<file path="config.mk">
export PLATFORM = ihp-sg13g2
export DESIGN_NAME = puf_race_counter
export DESIGN_NICKNAME = d
export VERILOG_FILES = /design/src/rtl/puf_race_counter.sv
export SDC_FILE = /design/constraint.sdc
export NUM_CORES = 1
export LEC_CHECK = 0
export BUFFER_PORTS_ARGS = -buffer_cell sg13g2_buf_2
export CAP_MARGIN = 20
export CORE_UTILIZATION = 35
export CTS_CLUSTER_SIZE = 8
export DETAILED_ROUTE_END_ITERATION = 10
export PLACE_DENSITY = 0.53
export SYNTH_ARGS = -nofsm -noshare
export SYNTH_HDL_FRONTEND = slang
export SYNTH_SLANG_ARGS = --single-unit
export TNS_END_PERCENT = 30
</file>
<file path="constraint.sdc">
create_clock -name clk -period 2.2 [get_ports clk]
set_clock_uncertainty 0.2 [all_clocks]
set_input_delay 0.33 -clock clk [delete_from_list [all_inputs] [get_ports clk]]
set_output_delay 0.33 -clock clk [all_outputs]
set_load 0.005 [all_outputs]
</file>
<file path="src/rtl/puf_race_counter.sv">
`default_nettype none
// ============================================================================
// Module   : puf_race_counter
// Brief    : Multi-channel race counter for the delay-PUF response path.
//            Each channel counts tick strobes; the first channel to reach
//            GOAL wins and its index becomes the PUF response. Provides a
//            start/busy/done handshake, tie detection and a race timeout.
// Revision : 1.0 - initial release
// ============================================================================
module puf_race_counter #(
  parameter int NUM_CH  = 2,
  parameter int WIDTH   = 9,
  parameter int GOAL    = 255,
  parameter int TIMEOUT = 4096,
  parameter int TMR_W   = 13,
  parameter int IDX_W   = 1
) (
  input  logic                    clk,
  input  logic                    reset,
  input  logic                    start,
  input  logic [NUM_CH-1:0]       ch_tick,
  output logic                    busy,
  output logic                    done,
  output logic [IDX_W-1:0]        winner,
  output logic                    tie,
  output logic                    timeout,
  output logic [NUM_CH*WIDTH-1:0] cnt_flat
);

  localparam logic [WIDTH-1:0] C_GOAL     = WIDTH'(GOAL);
  localparam logic [WIDTH-1:0] C_GOAL_M1  = WIDTH'(GOAL - 1);
  localparam logic [TMR_W-1:0] C_TMR_LAST = TMR_W'(TIMEOUT - 1);

  typedef enum logic [1:0] {
    S_IDLE = 2'd0,
    S_RUN  = 2'd1,
    S_DONE = 2'd2
  } state_t;

  state_t             r_state;
  state_t             w_state_nxt;

  logic [WIDTH-1:0]   r_cnt     [NUM_CH];
  logic [WIDTH-1:0]   w_cnt_nxt [NUM_CH];
  logic [TMR_W-1:0]   r_timer;
  logic [TMR_W-1:0]   w_timer_nxt;

  logic               r_busy,    w_busy_nxt;
  logic               r_done,    w_done_nxt;
  logic [IDX_W-1:0]   r_winner,  w_winner_nxt;
  logic               r_tie,     w_tie_nxt;
  logic               r_timeout, w_timeout_nxt;

  // Race-control decode
  logic               w_clr;
  logic [NUM_CH-1:0]  w_hit;
  logic               w_win;
  logic               w_multi;
  logic [IDX_W-1:0]   w_first;
  logic               w_tmo;

  // A channel hits when its final tick to GOAL arrives while racing
  generate
    for (genvar gi = 0; gi < NUM_CH; gi++) begin : g_hit
      assign w_hit[gi] = (r_state == S_RUN) && ch_tick[gi] && (r_cnt[gi] == C_GOAL_M1);
    end
  endgenerate

  // Lowest-index priority encode of hits, flagging simultaneous hits as a tie
  always_comb begin
    w_win   = 1'b0;
    w_multi = 1'b0;
    w_first = '0;
    for (int i = 0; i < NUM_CH; i++) begin
      if (w_hit[i]) begin
        if (w_win) begin
          w_multi = 1'b1;
        end else begin
          w_first = IDX_W'(i);
        end
        w_win = 1'b1;
      end
    end
  end

  // Timeout only counts when no channel wins on the same edge
  assign w_tmo = (r_state == S_RUN) && (r_timer == C_TMR_LAST) && !w_win;

  // Next-state and next-output decode
  always_comb begin
    w_state_nxt   = r_state;
    w_timer_nxt   = r_timer;
    w_busy_nxt    = r_busy;
    w_done_nxt    = 1'b0;
    w_winner_nxt  = r_winner;
    w_tie_nxt     = r_tie;
    w_timeout_nxt = r_timeout;
    w_clr         = 1'b0;
    case (r_state)
      S_IDLE: begin
        if (start) begin
          w_state_nxt   = S_RUN;
          w_busy_nxt    = 1'b1;
          w_timer_nxt   = '0;
          w_winner_nxt  = '0;
          w_tie_nxt     = 1'b0;
          w_timeout_nxt = 1'b0;
          w_clr         = 1'b1;
        end
      end
      S_RUN: begin
        w_timer_nxt = r_timer + 1'b1;
        if (w_win) begin
          w_state_nxt   = S_DONE;
          w_busy_nxt    = 1'b0;
          w_done_nxt    = 1'b1;
          w_winner_nxt  = w_first;
          w_tie_nxt     = w_multi;
          w_timeout_nxt = 1'b0;
        end else if (w_tmo) begin
          w_state_nxt   = S_DONE;
          w_busy_nxt    = 1'b0;
          w_done_nxt    = 1'b1;
          w_winner_nxt  = '0;
          w_tie_nxt     = 1'b0;
          w_timeout_nxt = 1'b1;
        end
      end
      S_DONE: begin
        // Result pulse lasts one cycle; a start seen here is dropped
        w_state_nxt = S_IDLE;
      end
      default: begin
        w_state_nxt = S_IDLE;
        w_busy_nxt  = 1'b0;
      end
    endcase
  end

  // State register
  always_ff @(posedge clk or posedge reset) begin
    if (reset) begin
      r_state <= S_IDLE;
    end else begin
      r_state <= w_state_nxt;
    end
  end

  // Registered handshake, result and timer
  always_ff @(posedge clk or posedge reset) begin
    if (reset) begin
      r_timer   <= '0;
      r_busy    <= 1'b0;
      r_done    <= 1'b0;
      r_winner  <= '0;
      r_tie     <= 1'b0;
      r_timeout <= 1'b0;
    end else begin
      r_timer   <= w_timer_nxt;
      r_busy    <= w_busy_nxt;
      r_done    <= w_done_nxt;
      r_winner  <= w_winner_nxt;
      r_tie     <= w_tie_nxt;
      r_timeout <= w_timeout_nxt;
    end
  end

  // Per-channel saturating counters; only move while racing, frozen otherwise
  generate
    for (genvar gc = 0; gc < NUM_CH; gc++) begin : g_ch
      always_comb begin
        w_cnt_nxt[gc] = r_cnt[gc];
        if (w_clr) begin
          w_cnt_nxt[gc] = '0;
        end else if ((r_state == S_RUN) && ch_tick[gc] && (r_cnt[gc] != C_GOAL)) begin
          w_cnt_nxt[gc] = r_cnt[gc] + 1'b1;
        end
      end

      always_ff @(posedge clk or posedge reset) begin
        if (reset) begin
          r_cnt[gc] <= '0;
        end else begin
          r_cnt[gc] <= w_cnt_nxt[gc];
        end
      end

      assign cnt_flat[gc*WIDTH +: WIDTH] = r_cnt[gc];
    end
  endgenerate

  assign busy    = r_busy;
  assign done    = r_done;
  assign winner  = r_winner;
  assign tie     = r_tie;
  assign timeout = r_timeout;

endmodule
`default_nettype wire

</file>
<file path="ihp-sg13g2_excerpts/config.mk">
# From ihp-sg13g2/config.mk (excerpt)
# A value set with ?= is a default, which the design's own settings replace.
export DONT_USE_CELLS += \
sg13g2_lgcp_1 \
sg13g2_sighold \
sg13g2_slgcp_1 \
sg13g2_dfrbp_2
export MIN_ROUTING_LAYER    ?= Metal2
export MAX_ROUTING_LAYER    ?= Metal5
</file>
<file path="ihp-sg13g2_excerpts/tech.lef">
# From ihp-sg13g2/lef/sg13g2_tech.lef (excerpt)
LAYER Metal2
  TYPE ROUTING ;
  DIRECTION VERTICAL ;
  PITCH 0.48 ;
  WIDTH 0.20 ;
END Metal2
LAYER Metal3
  TYPE ROUTING ;
  DIRECTION HORIZONTAL ;
  PITCH 0.42 ;
  WIDTH 0.20 ;
END Metal3
LAYER Metal4
  TYPE ROUTING ;
  DIRECTION VERTICAL ;
  PITCH 0.48 ;
  WIDTH 0.20 ;
END Metal4
LAYER Metal5
  TYPE ROUTING ;
  DIRECTION HORIZONTAL ;
  PITCH 0.42 ;
  WIDTH 0.20 ;
END Metal5
# From ihp-sg13g2/lef/sg13g2_stdcell.lef (excerpt)
SITE CoreSite
  CLASS CORE ;
  SIZE 0.48 BY 3.78 ;
END CoreSite
</file>
<file path="ihp-sg13g2_excerpts/setRC.tcl">
# From ihp-sg13g2/setRC.tcl (excerpt)
# kohm/um and pF/um, for estimates until the routed wires are extracted.
set_layer_rc -layer Metal2 -resistance 2.53519E-03 -capacitance 1.69121E-04
set_layer_rc -layer Metal3 -resistance 1.54329E-03 -capacitance 1.82832E-04
set_layer_rc -layer Metal4 -resistance 6.31424E-04 -capacitance 1.66454E-04
set_layer_rc -layer Metal5 -resistance 6.84051E-04 -capacitance 8.57431E-05
set_wire_rc -signal -resistance 2.07259E-03 -capacitance 1.73072E-04
set_wire_rc -clock -resistance 2.48603E-03 -capacitance 1.44812E-04
</file>
<file path="ihp-sg13g2_excerpts/cells.lib">
/* Excerpt of the cell library that the flow read, with its values unchanged. It holds, for a
   selection of cell families, the type with the most total area after synthesis of run 1. It also
   covers part of the worst setup path after layout of run 1. Some of that path's arcs have their
   delay table, with only the index points near the path's slews and loads. Of an arc's conditions,
   only those that set its delay on the path are kept. Other cells, attributes and tables are
   omitted. */
/* ihp-sg13g2/lib/sg13g2_stdcell_typ_1p20V_25C.lib */
library (sg13g2_stdcell_typ_1p20V_25C) {
  delay_model : table_lookup;
  capacitive_load_unit (1,pf);
  leakage_power_unit : "1pW";
  time_unit : "1ns";
  voltage_unit : "1V";
  nom_temperature : 25;
  nom_voltage : 1.2;
  operating_conditions (sg13g2_stdcell_typ_1p20V_25C) {
    process : 1;
    temperature : 25;
    voltage : 1.2;
  }
  lu_table_template (TIMING_DELAY_7x7ds1) {
    variable_1 : input_net_transition;
    variable_2 : total_output_net_capacitance;
  }
  cell (sg13g2_a22oi_1) {
    area : 10.8486;
    pin (Y) {
      direction : "output";
      function : "!((A1*A2)+(B1*B2))";
      timing () {
        related_pin : "B1";
        timing_sense : negative_unate;
        timing_type : combinational;
        when : "(A1 * !A2)";
        cell_fall (TIMING_DELAY_7x7ds1) {
          index_1 ("0.0186, 0.0966");
          index_2 ("0.001, 0.0234, 0.039");
          values ( \
            "0.0392895, 0.132523, 0.196442", \
            "0.0650739, 0.169775, 0.234439" \
          );
        }
      }
      timing () {
        related_pin : "B2";
        timing_sense : negative_unate;
        timing_type : combinational;
        when : "(A1 * !A2)";
        cell_fall (TIMING_DELAY_7x7ds1) {
          index_1 ("0.174, 0.3294, 0.6408, 1.263");
          index_2 ("0.0234, 0.039, 0.0648");
          values ( \
            "0.206527, 0.275347, 0.382694", \
            "0.263053, 0.343488, 0.461037", \
            "0.346919, 0.449692, 0.590871", \
            "0.466003, 0.601299, 0.786018" \
          );
        }
      }
    }
    pin (A1) {
      direction : "input";
      capacitance : 0.00310361;
      rise_capacitance : 0.00308057;
      fall_capacitance : 0.00312665;
    }
    pin (A2) {
      direction : "input";
      capacitance : 0.00309569;
      rise_capacitance : 0.00314706;
      fall_capacitance : 0.00304433;
    }
    pin (B1) {
      direction : "input";
      capacitance : 0.00303787;
      rise_capacitance : 0.00317505;
      fall_capacitance : 0.0029007;
    }
    pin (B2) {
      direction : "input";
      capacitance : 0.00301539;
      rise_capacitance : 0.00307879;
      fall_capacitance : 0.002952;
    }
  }
  cell (sg13g2_dfrbpq_1) {
    area : 48.9888;
    cell_leakage_power : 510.516;
    pin (Q) {
      direction : "output";
      function : "IQ";
      timing () {
        related_pin : "CLK";
        timing_sense : non_unate;
        timing_type : rising_edge;
        cell_rise (TIMING_DELAY_7x7ds1) {
          index_1 ("0.0186, 0.0966, 0.174");
          index_2 ("0.001, 0.0234");
          values ( \
            "0.156312, 0.221556", \
            "0.193883, 0.259702", \
            "0.219552, 0.28525" \
          );
        }
      }
    }
    pin (CLK) {
      direction : "input";
      capacitance : 0.00276968;
      rise_capacitance : 0.00296935;
      fall_capacitance : 0.00253673;
    }
    pin (D) {
      direction : "input";
      capacitance : 0.00141962;
      rise_capacitance : 0.00140953;
      fall_capacitance : 0.00142972;
    }
    pin (RESET_B) {
      direction : "input";
      capacitance : 0.00508666;
      rise_capacitance : 0.00509659;
      fall_capacitance : 0.00507838;
    }
    ff (IQ,IQN) {
      clear : "RESET_B'";
      clocked_on : "CLK";
      next_state : "D";
    }
  }
  cell (sg13g2_nand2_1) {
    area : 7.2576;
    cell_leakage_power : 81.2456;
    pin (Y) {
      direction : "output";
      function : "!(A*B)";
    }
    pin (A) {
      direction : "input";
      capacitance : 0.00288593;
      rise_capacitance : 0.00292764;
      fall_capacitance : 0.00284422;
    }
    pin (B) {
      direction : "input";
      capacitance : 0.00297812;
      rise_capacitance : 0.00309603;
      fall_capacitance : 0.0028602;
    }
  }
  cell (sg13g2_nand3_1) {
    area : 9.072;
    pin (Y) {
      direction : "output";
      function : "!(A*B*C)";
      timing () {
        related_pin : "C";
        timing_sense : negative_unate;
        timing_type : combinational;
        cell_fall (TIMING_DELAY_7x7ds1) {
          index_1 ("0.0186, 0.0966");
          index_2 ("0.001, 0.0234");
          values ( \
            "0.0571511, 0.192513", \
            "0.0828929, 0.223763" \
          );
        }
      }
    }
    pin (A) {
      direction : "input";
      capacitance : 0.00287977;
      rise_capacitance : 0.00291574;
      fall_capacitance : 0.0028438;
    }
    pin (B) {
      direction : "input";
      capacitance : 0.00300949;
      rise_capacitance : 0.00311491;
      fall_capacitance : 0.00290407;
    }
    pin (C) {
      direction : "input";
      capacitance : 0.00297917;
      rise_capacitance : 0.00310025;
      fall_capacitance : 0.00285809;
    }
  }
  cell (sg13g2_nand4_1) {
    area : 10.8864;
    pin (Y) {
      direction : "output";
      function : "!(A*B*C*D)";
      timing () {
        related_pin : "C";
        timing_sense : negative_unate;
        timing_type : combinational;
        cell_rise (TIMING_DELAY_7x7ds1) {
          index_1 ("0.0966, 0.174, 0.3294");
          index_2 ("0.001, 0.0234");
          values ( \
            "0.06469, 0.141592", \
            "0.0828102, 0.177369", \
            "0.107008, 0.234149" \
          );
        }
      }
    }
    pin (A) {
      direction : "input";
      capacitance : 0.00287103;
      rise_capacitance : 0.00290247;
      fall_capacitance : 0.00283958;
    }
    pin (B) {
      direction : "input";
      capacitance : 0.00301034;
      rise_capacitance : 0.00310698;
      fall_capacitance : 0.00291369;
    }
    pin (C) {
      direction : "input";
      capacitance : 0.00302907;
      rise_capacitance : 0.00313842;
      fall_capacitance : 0.00291972;
    }
    pin (D) {
      direction : "input";
      capacitance : 0.00299934;
      rise_capacitance : 0.00312127;
      fall_capacitance : 0.00287742;
    }
  }
  cell (sg13g2_nor2_1) {
    area : 7.2576;
    cell_leakage_power : 82.9235;
    pin (Y) {
      direction : "output";
      function : "!(A+B)";
    }
    pin (A) {
      direction : "input";
      capacitance : 0.00304068;
      rise_capacitance : 0.00301218;
      fall_capacitance : 0.00306918;
    }
    pin (B) {
      direction : "input";
      capacitance : 0.00291906;
      rise_capacitance : 0.00299277;
      fall_capacitance : 0.00284534;
    }
  }
  cell (sg13g2_nor4_2) {
    area : 21.7728;
    pin (Y) {
      direction : "output";
      function : "!(A+B+C+D)";
      timing () {
        related_pin : "C";
        timing_sense : negative_unate;
        timing_type : combinational;
        cell_rise (TIMING_DELAY_7x7ds1) {
          index_1 ("0.0966, 0.174");
          index_2 ("0.001, 0.0468");
          values ( \
            "0.115165, 0.392629", \
            "0.13108, 0.416917" \
          );
        }
      }
    }
    pin (A) {
      direction : "input";
      capacitance : 0.00575888;
      rise_capacitance : 0.00569235;
      fall_capacitance : 0.0058254;
    }
    pin (B) {
      direction : "input";
      capacitance : 0.00571716;
      rise_capacitance : 0.00569981;
      fall_capacitance : 0.0057345;
    }
    pin (C) {
      direction : "input";
      capacitance : 0.00567206;
      rise_capacitance : 0.00570015;
      fall_capacitance : 0.00564397;
    }
    pin (D) {
      direction : "input";
      capacitance : 0.00553397;
      rise_capacitance : 0.00571868;
      fall_capacitance : 0.00534926;
    }
  }
  cell (sg13g2_o21ai_1) {
    area : 9.072;
    cell_leakage_power : 126.64;
    pin (Y) {
      direction : "output";
      function : "!((A1+A2)*B1)";
    }
    pin (A1) {
      direction : "input";
      capacitance : 0.00337155;
      rise_capacitance : 0.00346418;
      fall_capacitance : 0.00327892;
    }
    pin (A2) {
      direction : "input";
      capacitance : 0.0033406;
      rise_capacitance : 0.00352754;
      fall_capacitance : 0.00315366;
    }
    pin (B1) {
      direction : "input";
      capacitance : 0.00320963;
      rise_capacitance : 0.00329962;
      fall_capacitance : 0.00311964;
    }
  }
  cell (sg13g2_xnor2_1) {
    area : 14.5152;
    cell_leakage_power : 194.767;
    pin (Y) {
      direction : "output";
      function : "!(A^B)";
    }
    pin (A) {
      direction : "input";
      capacitance : 0.00562179;
      rise_capacitance : 0.00565498;
      fall_capacitance : 0.0055886;
    }
    pin (B) {
      direction : "input";
      capacitance : 0.00508831;
      rise_capacitance : 0.00510961;
      fall_capacitance : 0.00506701;
    }
  }
}
</file>
* Use of the excerpt's cells after synthesis of run 1
** Cells by type
- dfrbpq_1 :: number 38, total area 1861.6 µm²
- nor2_1 :: number 29, total area 210.5 µm²
- nand2_1 :: number 22, total area 159.7 µm²
- xnor2_1 :: number 11, total area 159.7 µm²
- nand3_1 :: number 13, total area 117.9 µm²
- o21ai_1 :: number 11, total area 99.8 µm²
- nand4_1 :: number 7, total area 76.2 µm²
- a22oi_1 :: number 3, total area 32.5 µm²
- nor4_2 :: number 1, total area 21.8 µm²
- other types (18) :: number 65, total area 645.9 µm²
- all cells :: number 200, total area 3385.6 µm²

* Cell delays on the worst setup path of the routed design of run 1
Extracted parasitics: loads include the wires, and delays are computed at the effective capacitance, not at the whole load.
** Start of the path
- Path kind :: register to register
- Launch clock arrival :: 0.2235 ns
** Arcs
- dfrbpq_1 :: pins CLK->Q, edges rise->rise, wire delay to the input 0.0000 ns, input transition 0.0424 ns, fanout 5, load capacitance 0.0212 pF, arc delay 0.2266 ns, output arrival 0.4502 ns
- nand3_1 :: pins C->Y, edges rise->fall, wire delay to the input 0.0002 ns, input transition 0.0931 ns, fanout 4, load capacitance 0.0175 pF, arc delay 0.1851 ns, output arrival 0.6355 ns
- nor4_2 :: pins C->Y, edges fall->rise, wire delay to the input 0.0002 ns, input transition 0.1657 ns, fanout 8, load capacitance 0.0350 pF, arc delay 0.3405 ns, output arrival 0.9762 ns
- a22oi_1 :: pins B2->Y, edges rise->fall, wire delay to the input 0.0004 ns, input transition 0.3443 ns, fanout 7, load capacitance 0.0289 pF, arc delay 0.2953 ns, output arrival 1.2719 ns
- nand4_1 :: pins C->Y, edges fall->rise, wire delay to the input 0.0005 ns, input transition 0.2360 ns, fanout 1, load capacitance 0.0051 pF, arc delay 0.1123 ns, output arrival 1.3847 ns
- a22oi_1 :: pins B1->Y, edges rise->fall, wire delay to the input 0.0000 ns, input transition 0.0819 ns, fanout 1, load capacitance 0.0030 pF, arc delay 0.0693 ns, output arrival 1.4541 ns
** End of the path
- Arrival :: 1.4541 ns
- Required time :: 2.0998 ns
- Path slack :: 0.6457 ns

==> flow_metrics.tcl, run 1 <==
set metrics [dict create \
    initial_core_util_pct 36.59 \
    groute.usage.overall_pct 4.660 \
    gp_congestion 0.5029 \
    gr-usage-metal2_pct 10.67 \
    standby_leakage_power_nw 350.3 \
    crit_type "reg -> reg" \
    drv_fanout 0 \
    wl_per_cell_um 22.87 \
    hold_viol 0 \
    synth_top_area_share_pct 54.99 \
    post_cts_hold_buffers 0 \
    timing_max_transition_violations_final 0 \
    min_path_type "reg -> reg" \
    holdCritStartpoint "r_timer[10]$_DFFE_PP0P_" \
    detailedRoute.firstIterationViolations 65 \
    setup_tns_ns 0 \
    max-vdd-ir-drop_uv 2652 \
    area_of_the_mapped_netlist_mm2 0.003386 \
    post_cts_repair_resize_count 0 \
    mostFrequentLayoutCells "dfrbpq_1, nor2_1, buf_2, nand2_1, inv_1" \
    synth_compound_gate_area_share_pct 5.945 \
    cp_data_required_time_ns 2.10 \
    grt_overflow_total 0 \
    synth.yosys.seq_area_share_pct 54.99 \
    placedCellCount 236 \
    timing_worst_slew_pin_value_ns 0.3443 \
    combinational_family_with_the_most_area_after_synthesis "simple AND/OR/NAND/NOR gates" \
    clock.fmax_ghz 0.6434 \
    chipWidth_um 133.4 \
    detailedPlacementHpwl_um 4282 \
    synthCells 200 \
    simple_gate_area_share_of_the_yosys_netlist_pct 27.17 \
    worstReg2RegStart "cnt_flat[1]$_DFFE_PP0P_" \
    metal3_usage_pct 8.220 \
    most_area_hungry_cell_type_in_the_yosys_netlist "dfrbpq_1" \
    synth_nets 205 \
    final-setup-viol-count 0 \
    crit_start "cnt_flat[1]$_DFFE_PP0P_" \
    maxCapViolations 0 \
    relSlewSlack_pct 86.27 \
    yosys-top-cells-area "dfrbpq_1, nor2_1, nand2_1" \
    drc 0 \
    clk_path_buf_depth 2 \
    floorplan.die_area_mm2 0.01778 \
    synth_xor_xnor_area_share_pct 8.575 \
    placement_rows 25 \
    num_tap_cells 0 \
    port_buffers 27 \
    grt_setup_unrepaired "no" \
    dr_total_vias 1424 \
    fp.dieH_um 133.4 \
    final_antenna_net_count 0 \
    grt_antenna_before_repair 0 \
    power-per-cell-area_mw_per_mm2 461.2 \
    metal4_usage_pct 0 \
    synth.yosys.warnings 1 \
    design.core.area_mm2 0.009253 \
    clock_tree.htree_level_count 3 \
    yosys_register_bits 38 \
    clkLatencyLatePin_ns 0.23 \
    count_of_antenna_diodes_in_the_layout 0 \
    grt_most_used_layer "Metal2" \
    startpoint_type "register" \
    layout-area-overhead-vs-synth_pct 13.40 \
    tritoncts "built" \
    layout_commonest_cell "dfrbpq_1" \
    synth_cell_types 27 \
    post_synthesis_mux_area_share_pct 0.5359 \
    postRouteWirelength_um 5649 \
    whs_ns 0.1001 \
    cts_sinks 38 \
    largest_fanout_of_any_net_on_the_critical_path 8 \
    detail_route.vias_per_cell 5.765 \
    io_pins 28 \
    crit_arrival_ns 1.45 \
    finish.net_count 252 \
    detailedRoute.firstPassIterationCount 4 \
    largest_net_degree_at_the_start_of_global_routing 9 \
    non_filler_instance_count_after_layout 247 \
    clkSlewWorstSetupHoldPaths_ns 0.04 \
    timing.final.crit_period_ns 1.554 \
    avgSynthCellArea_um2 16.93 \
    post_cts.repair.setup_buffers 0 \
    worstSetupEndpointType "register" \
    status "completed" \
    global_route_wire_length_before_repair_um 9129 \
    cts.root.buffer_cell "buf_4" \
    final_min_period_over_clock_period_pct 70.65 \
    drive_above_1_share_pct 16.60 \
    final.fill_count 594 \
    grt_pass1_vias 1537 \
    cts_buffers 9 \
]
-- cells by family after synthesis --
kind of cell / count (synthesis)
simple gates: 104
flops: 38
compound gates: 21
xor+xnor: 20
buf+inv: 16
mux: 1
-- per-layer routing --
layer	up-vias	part of all wire [%]	routed length, µm
Metal1	802	-	-
Metal2	617	51	2903
Metal3	5	48	2733
Metal4	0	0.19	11
Metal5	-	0	0
-- state kept, by name, summed over array words and instances, names as in the netlist --
name / count
cnt_flat: 18
timeout: 1
r_state: 2
busy: 1
done: 1
r_timer: 13
winner: 1
tie: 1
-- worst max-delay path, cell delays in order (launching register included) --
cell,delay [ns]
dfrbpq_1,0.23
nand3_1,0.19
nor4_2,0.34
a22oi_1,0.30
nand4_1,0.11
a22oi_1,0.07
-- per-stage QoR --
| step | worst slack, ns | total power, W | utilization (%) | instance area (µm²) |
|---|---|---|---|---|
| floorplan | 0.8013 | 0.001366 | - | 3386 |
| global placement | 0.6127 | 0.001477 | 39.96 | 3698 |
| detailed placement | 0.6417 | 0.001478 | 39.96 | 3698 |
| CTS | 0.6192 | 0.001791 | 41.49 | 3839 |
| global route | 0.4960 | 0.001861 | 41.49 | 3839 |
| finish | 0.6457 | 0.001771 | 41.49 | 3839 |
-- cell usage after synthesis --
cell and instances:
a21oi_1 6, a221oi_1 1, a22oi_1 3, and2_1 1
and3_1 4, and4_1 1, buf_1 4, dfrbpq_1 38
inv_1 12, mux2_1 1, nand2_1 22, nand2b_1 4
nand2b_2 1, nand3_1 13, nand3b_1 1, nand4_1 7
nor2_1 29, nor2b_1 3, nor3_1 11, nor3_2 1
nor4_1 3, nor4_2 1, o21ai_1 11, or2_1 1
or2_2 1, xnor2_1 11, xor2_1 9
-- where the power goes --
group          total (W)  switching [W]  internal [W]
Combinational   0.000254       0.000121      0.000132
Clock           0.000311       0.000158      0.000153
Sequential       0.00121      0.0000840       0.00112
Total            0.00177       0.000364       0.00141
-- final cells by class --
cell class	count	area, µm²	area share [%]
clock buffer	9	130.6	3.403
multi-input combinational	146	1430	37.24
sequential	38	1862	48.49
inverter	12	65.32	1.701
clock inverter	2	10.89	0.2836
timing repair buffer	40	341.1	8.885
-- path summary, 6_finish.rpt --
path                                                 end  slack (ns)  cells after the start
worst max-delay path                 timeout$_DFFE_PP0P_        0.65                      5
worst min-delay path             r_timer[10]$_DFFE_PP0P_        0.10                      1
worst max register to register       timeout$_DFFE_PP0P_        0.65                      5
worst min register to register   r_timer[10]$_DFFE_PP0P_        0.10                      1
max in group asynchronous       cnt_flat[10]$_DFFE_PP0P_        1.10                      4
min in group asynchronous         r_timer[1]$_DFFE_PP0P_        0.23                      2
Power figures use the tool's default switching activity.
==> run 2, diff against run 1 <==
==> constraint.sdc (replaced) <==
create_clock -name clk -period 1.6 [get_ports clk]
set_clock_uncertainty 0.2 [all_clocks]
set_input_delay 0.24 -clock clk [delete_from_list [all_inputs] [get_ports clk]]
set_output_delay 0.24 -clock clk [all_outputs]
set_load 0.005 [all_outputs]
==> run 2 against run 1 <==
  * Routed wire length up 2.9%
  * Register-to-register slack got worse by 0.47 ns
  * Combinational power grew 41%
  * Final area up 1.1%
  * Setup slack got worse by 0.53 ns
  * Core utilization up 0.47 points
  * Clock-buffer cell count is the same
  * First-iteration DRC count grew 57%
  * Via count grew 2.3%
  * Power is 38% higher
  * Critical path type is now in -> reg
  * Critical endpoint is now cnt_flat[14]$_DFFE_PP0P_
  * Largest power group unchanged
==> flow_metrics.tcl, run 2 (synthesized netlist as in run 1, its figures left out) <==
set metrics [dict create \
    crit_arrival_ns 1.39 \
    design.core.area_mm2 0.009253 \
    wl_per_cell_um 23.06 \
    drive_above_1_share_pct 15.87 \
    final.fill_count 607 \
    non_filler_instance_count_after_layout 252 \
    global_route_wire_length_before_repair_um 9604 \
    utilization_pct 41.96 \
    net-switching-power_w 0.0005079 \
    chipWidth_um 133.4 \
    gr-usage-metal2_pct 11.63 \
    sequential_cell_area_mm2 0.001862 \
    metal3_usage_pct 8.460 \
    max-vdd-ir-drop_uv 4569 \
    crit_type "in -> reg" \
    groute.usage.overall_pct 4.935 \
    timing_worst_slew_pin_value_ns 0.3257 \
    io_pins 28 \
    share_clk_of_total_power_pct 17.5 \
    grt_overflow_total 0 \
    detail_route.vias_per_cell 5.782 \
    detailedRoute.firstPassIterationCount 4 \
    status "completed" \
    postRouteWirelength_um 5812 \
    final_min_period_over_clock_period_pct 92.68 \
    layout_commonest_cell "dfrbpq_1" \
    metal4_usage_pct 0 \
    floorplan.die_area_mm2 0.01778 \
    clkSlewWorstSetupHoldPaths_ns 0.04 \
    relSlewSlack_pct 87.01 \
    largest_fanout_of_any_net_on_the_critical_path 6 \
    count_of_antenna_diodes_in_the_layout 0 \
    clock.fmax_ghz 0.6744 \
    mostFrequentLayoutCells "dfrbpq_1, nor2_1, buf_2, nand2_1, buf_1" \
    detailedRoute.firstIterationViolations 102 \
    timing_max_transition_violations_final 0 \
    drv_fanout 0 \
    cts.root.buffer_cell "buf_4" \
    finish.net_count 257 \
    post-route-cell-area_mm2 0.003883 \
    dr_total_vias 1457 \
    layout-area-overhead-vs-synth_pct 14.68 \
    largest_net_degree_at_the_start_of_global_routing 9 \
    cp_data_required_time_ns 1.51 \
    cts_sinks 38 \
    placement_rows 25 \
    cts_buffers 9 \
    timing.final.crit_period_ns 1.483 \
    clkLatencyLatePin_ns 0.22 \
    drc 0 \
    netSwitchingFraction_pct 20.77 \
    gp_congestion 0.4982 \
    worstSetupEndpointType "register" \
    final_antenna_net_count 0 \
    num_tap_cells 0 \
    seqPwrFrac_pct 67.9 \
    fp.dieH_um 133.4 \
    clk_path_buf_depth 2 \
    largest_register_ff_count 18 \
    dpl_cell_area_mm2 0.003725 \
    grt_antenna_before_repair 0 \
    area_taken_by_multi_input_logic_gates_mm2 0.001430 \
    power-per-cell-area_mw_per_mm2 629.8 \
    min_path_type "in -> reg" \
    internal_power_w 0.001937 \
    placedCellCount 240 \
    clock_tree.htree_level_count 3 \
    hold_viol 0 \
    share_comb_of_total_power_pct 14.6 \
    grt_most_used_layer "Metal2" \
    grt_pass1_vias 1598 \
    post_cts_hold_buffers 1 \
    tritoncts "built" \
    post_cts.repair.setup_buffers 0 \
    standby_leakage_power_nw 345.1 \
    grt_setup_unrepaired "no" \
    maxCapViolations 0 \
    initial_core_util_pct 36.59 \
    post_cts_repair_resize_count 0 \
    final-setup-viol-count 0 \
    port_buffers 27 \
    detailedPlacementHpwl_um 4416 \
    setup_tns_ns 0 \
    startpoint_type "input pin" \
]
## run 2: cell types whose count changed in the layout (fill, tap and decap cells not counted)
cell / change
dlygate4sd3_1: +1
buf_1: +5
buf_2: -1
## run 2: worst max-delay path: stages
cell and delay, ns:
dlygate4sd3_1 0.35, buf_2 0.09, nand2_1 0.07, nor3_1 0.27, nand4_1 0.19, xor2_1 0.13, nor2_1 0.05
## run 2: worst paths after layout
path / startpoint / endpoint / depth (start not counted) / slack (ns)
worst max-delay path: ch_tick[1] / cnt_flat[14]$_DFFE_PP0P_ / 7 / 0.12
worst min-delay path: ch_tick[0] / cnt_flat[0]$_DFFE_PP0P_ / 3 / 0.02
worst max register to register: cnt_flat[1]$_DFFE_PP0P_ / tie$_DFFE_PP0P_ / 6 / 0.18
worst min register to register: timeout$_DFFE_PP0P_ / timeout$_DFFE_PP0P_ / 2 / 0.09
max in group asynchronous: reset / cnt_flat[16]$_DFFE_PP0P_ / 3 / 0.74
min in group asynchronous: reset / cnt_flat[9]$_DFFE_PP0P_ / 2 / 0.15
## run 2: layer usage
layer / routed length, µm / part of all wire, %
Metal2: 2962 / 51
Metal3: 2840 / 49
Metal4: 8 / 0.14
Metal5: 0 / 0
## run 2: layout make-up
cell class / count / share of cell area [%]
Clock buffer: 9 / 3.364
Inverter: 12 / 1.682
Clock inverter: 2 / 0.2804
Multi-Input combinational cell: 146 / 36.82
Timing Repair Buffer: 45 / 9.907
Sequential cell: 38 / 47.94
## run 2: metrics by stage
step / hold WS, ns / total power [W] / worst slack (ns)
2_1_floorplan: 0.06862 / 0.001878 / 0.2644
4_1_cts: 0.005549 / 0.002479 / 0.1413
3_5_place_dp: 0.08330 / 0.002041 / 0.1910
5_1_grt: 0.003377 / 0.002586 / 0.05355
6_report: 0.02006 / 0.002445 / 0.1172
3_3_place_gp: 0.08273 / 0.002036 / 0.1835
## run 2: power by group through the flow
stage                     registers, W  logic [W]  clock network [W]
after floorplan                0.00165   0.000224                  0
after global placement         0.00168   0.000360                  0
after detailed placement       0.00168   0.000360                  0
after CTS                      0.00166   0.000369           0.000448
after global routing           0.00168   0.000411           0.000492
final                          0.00166   0.000357           0.000428
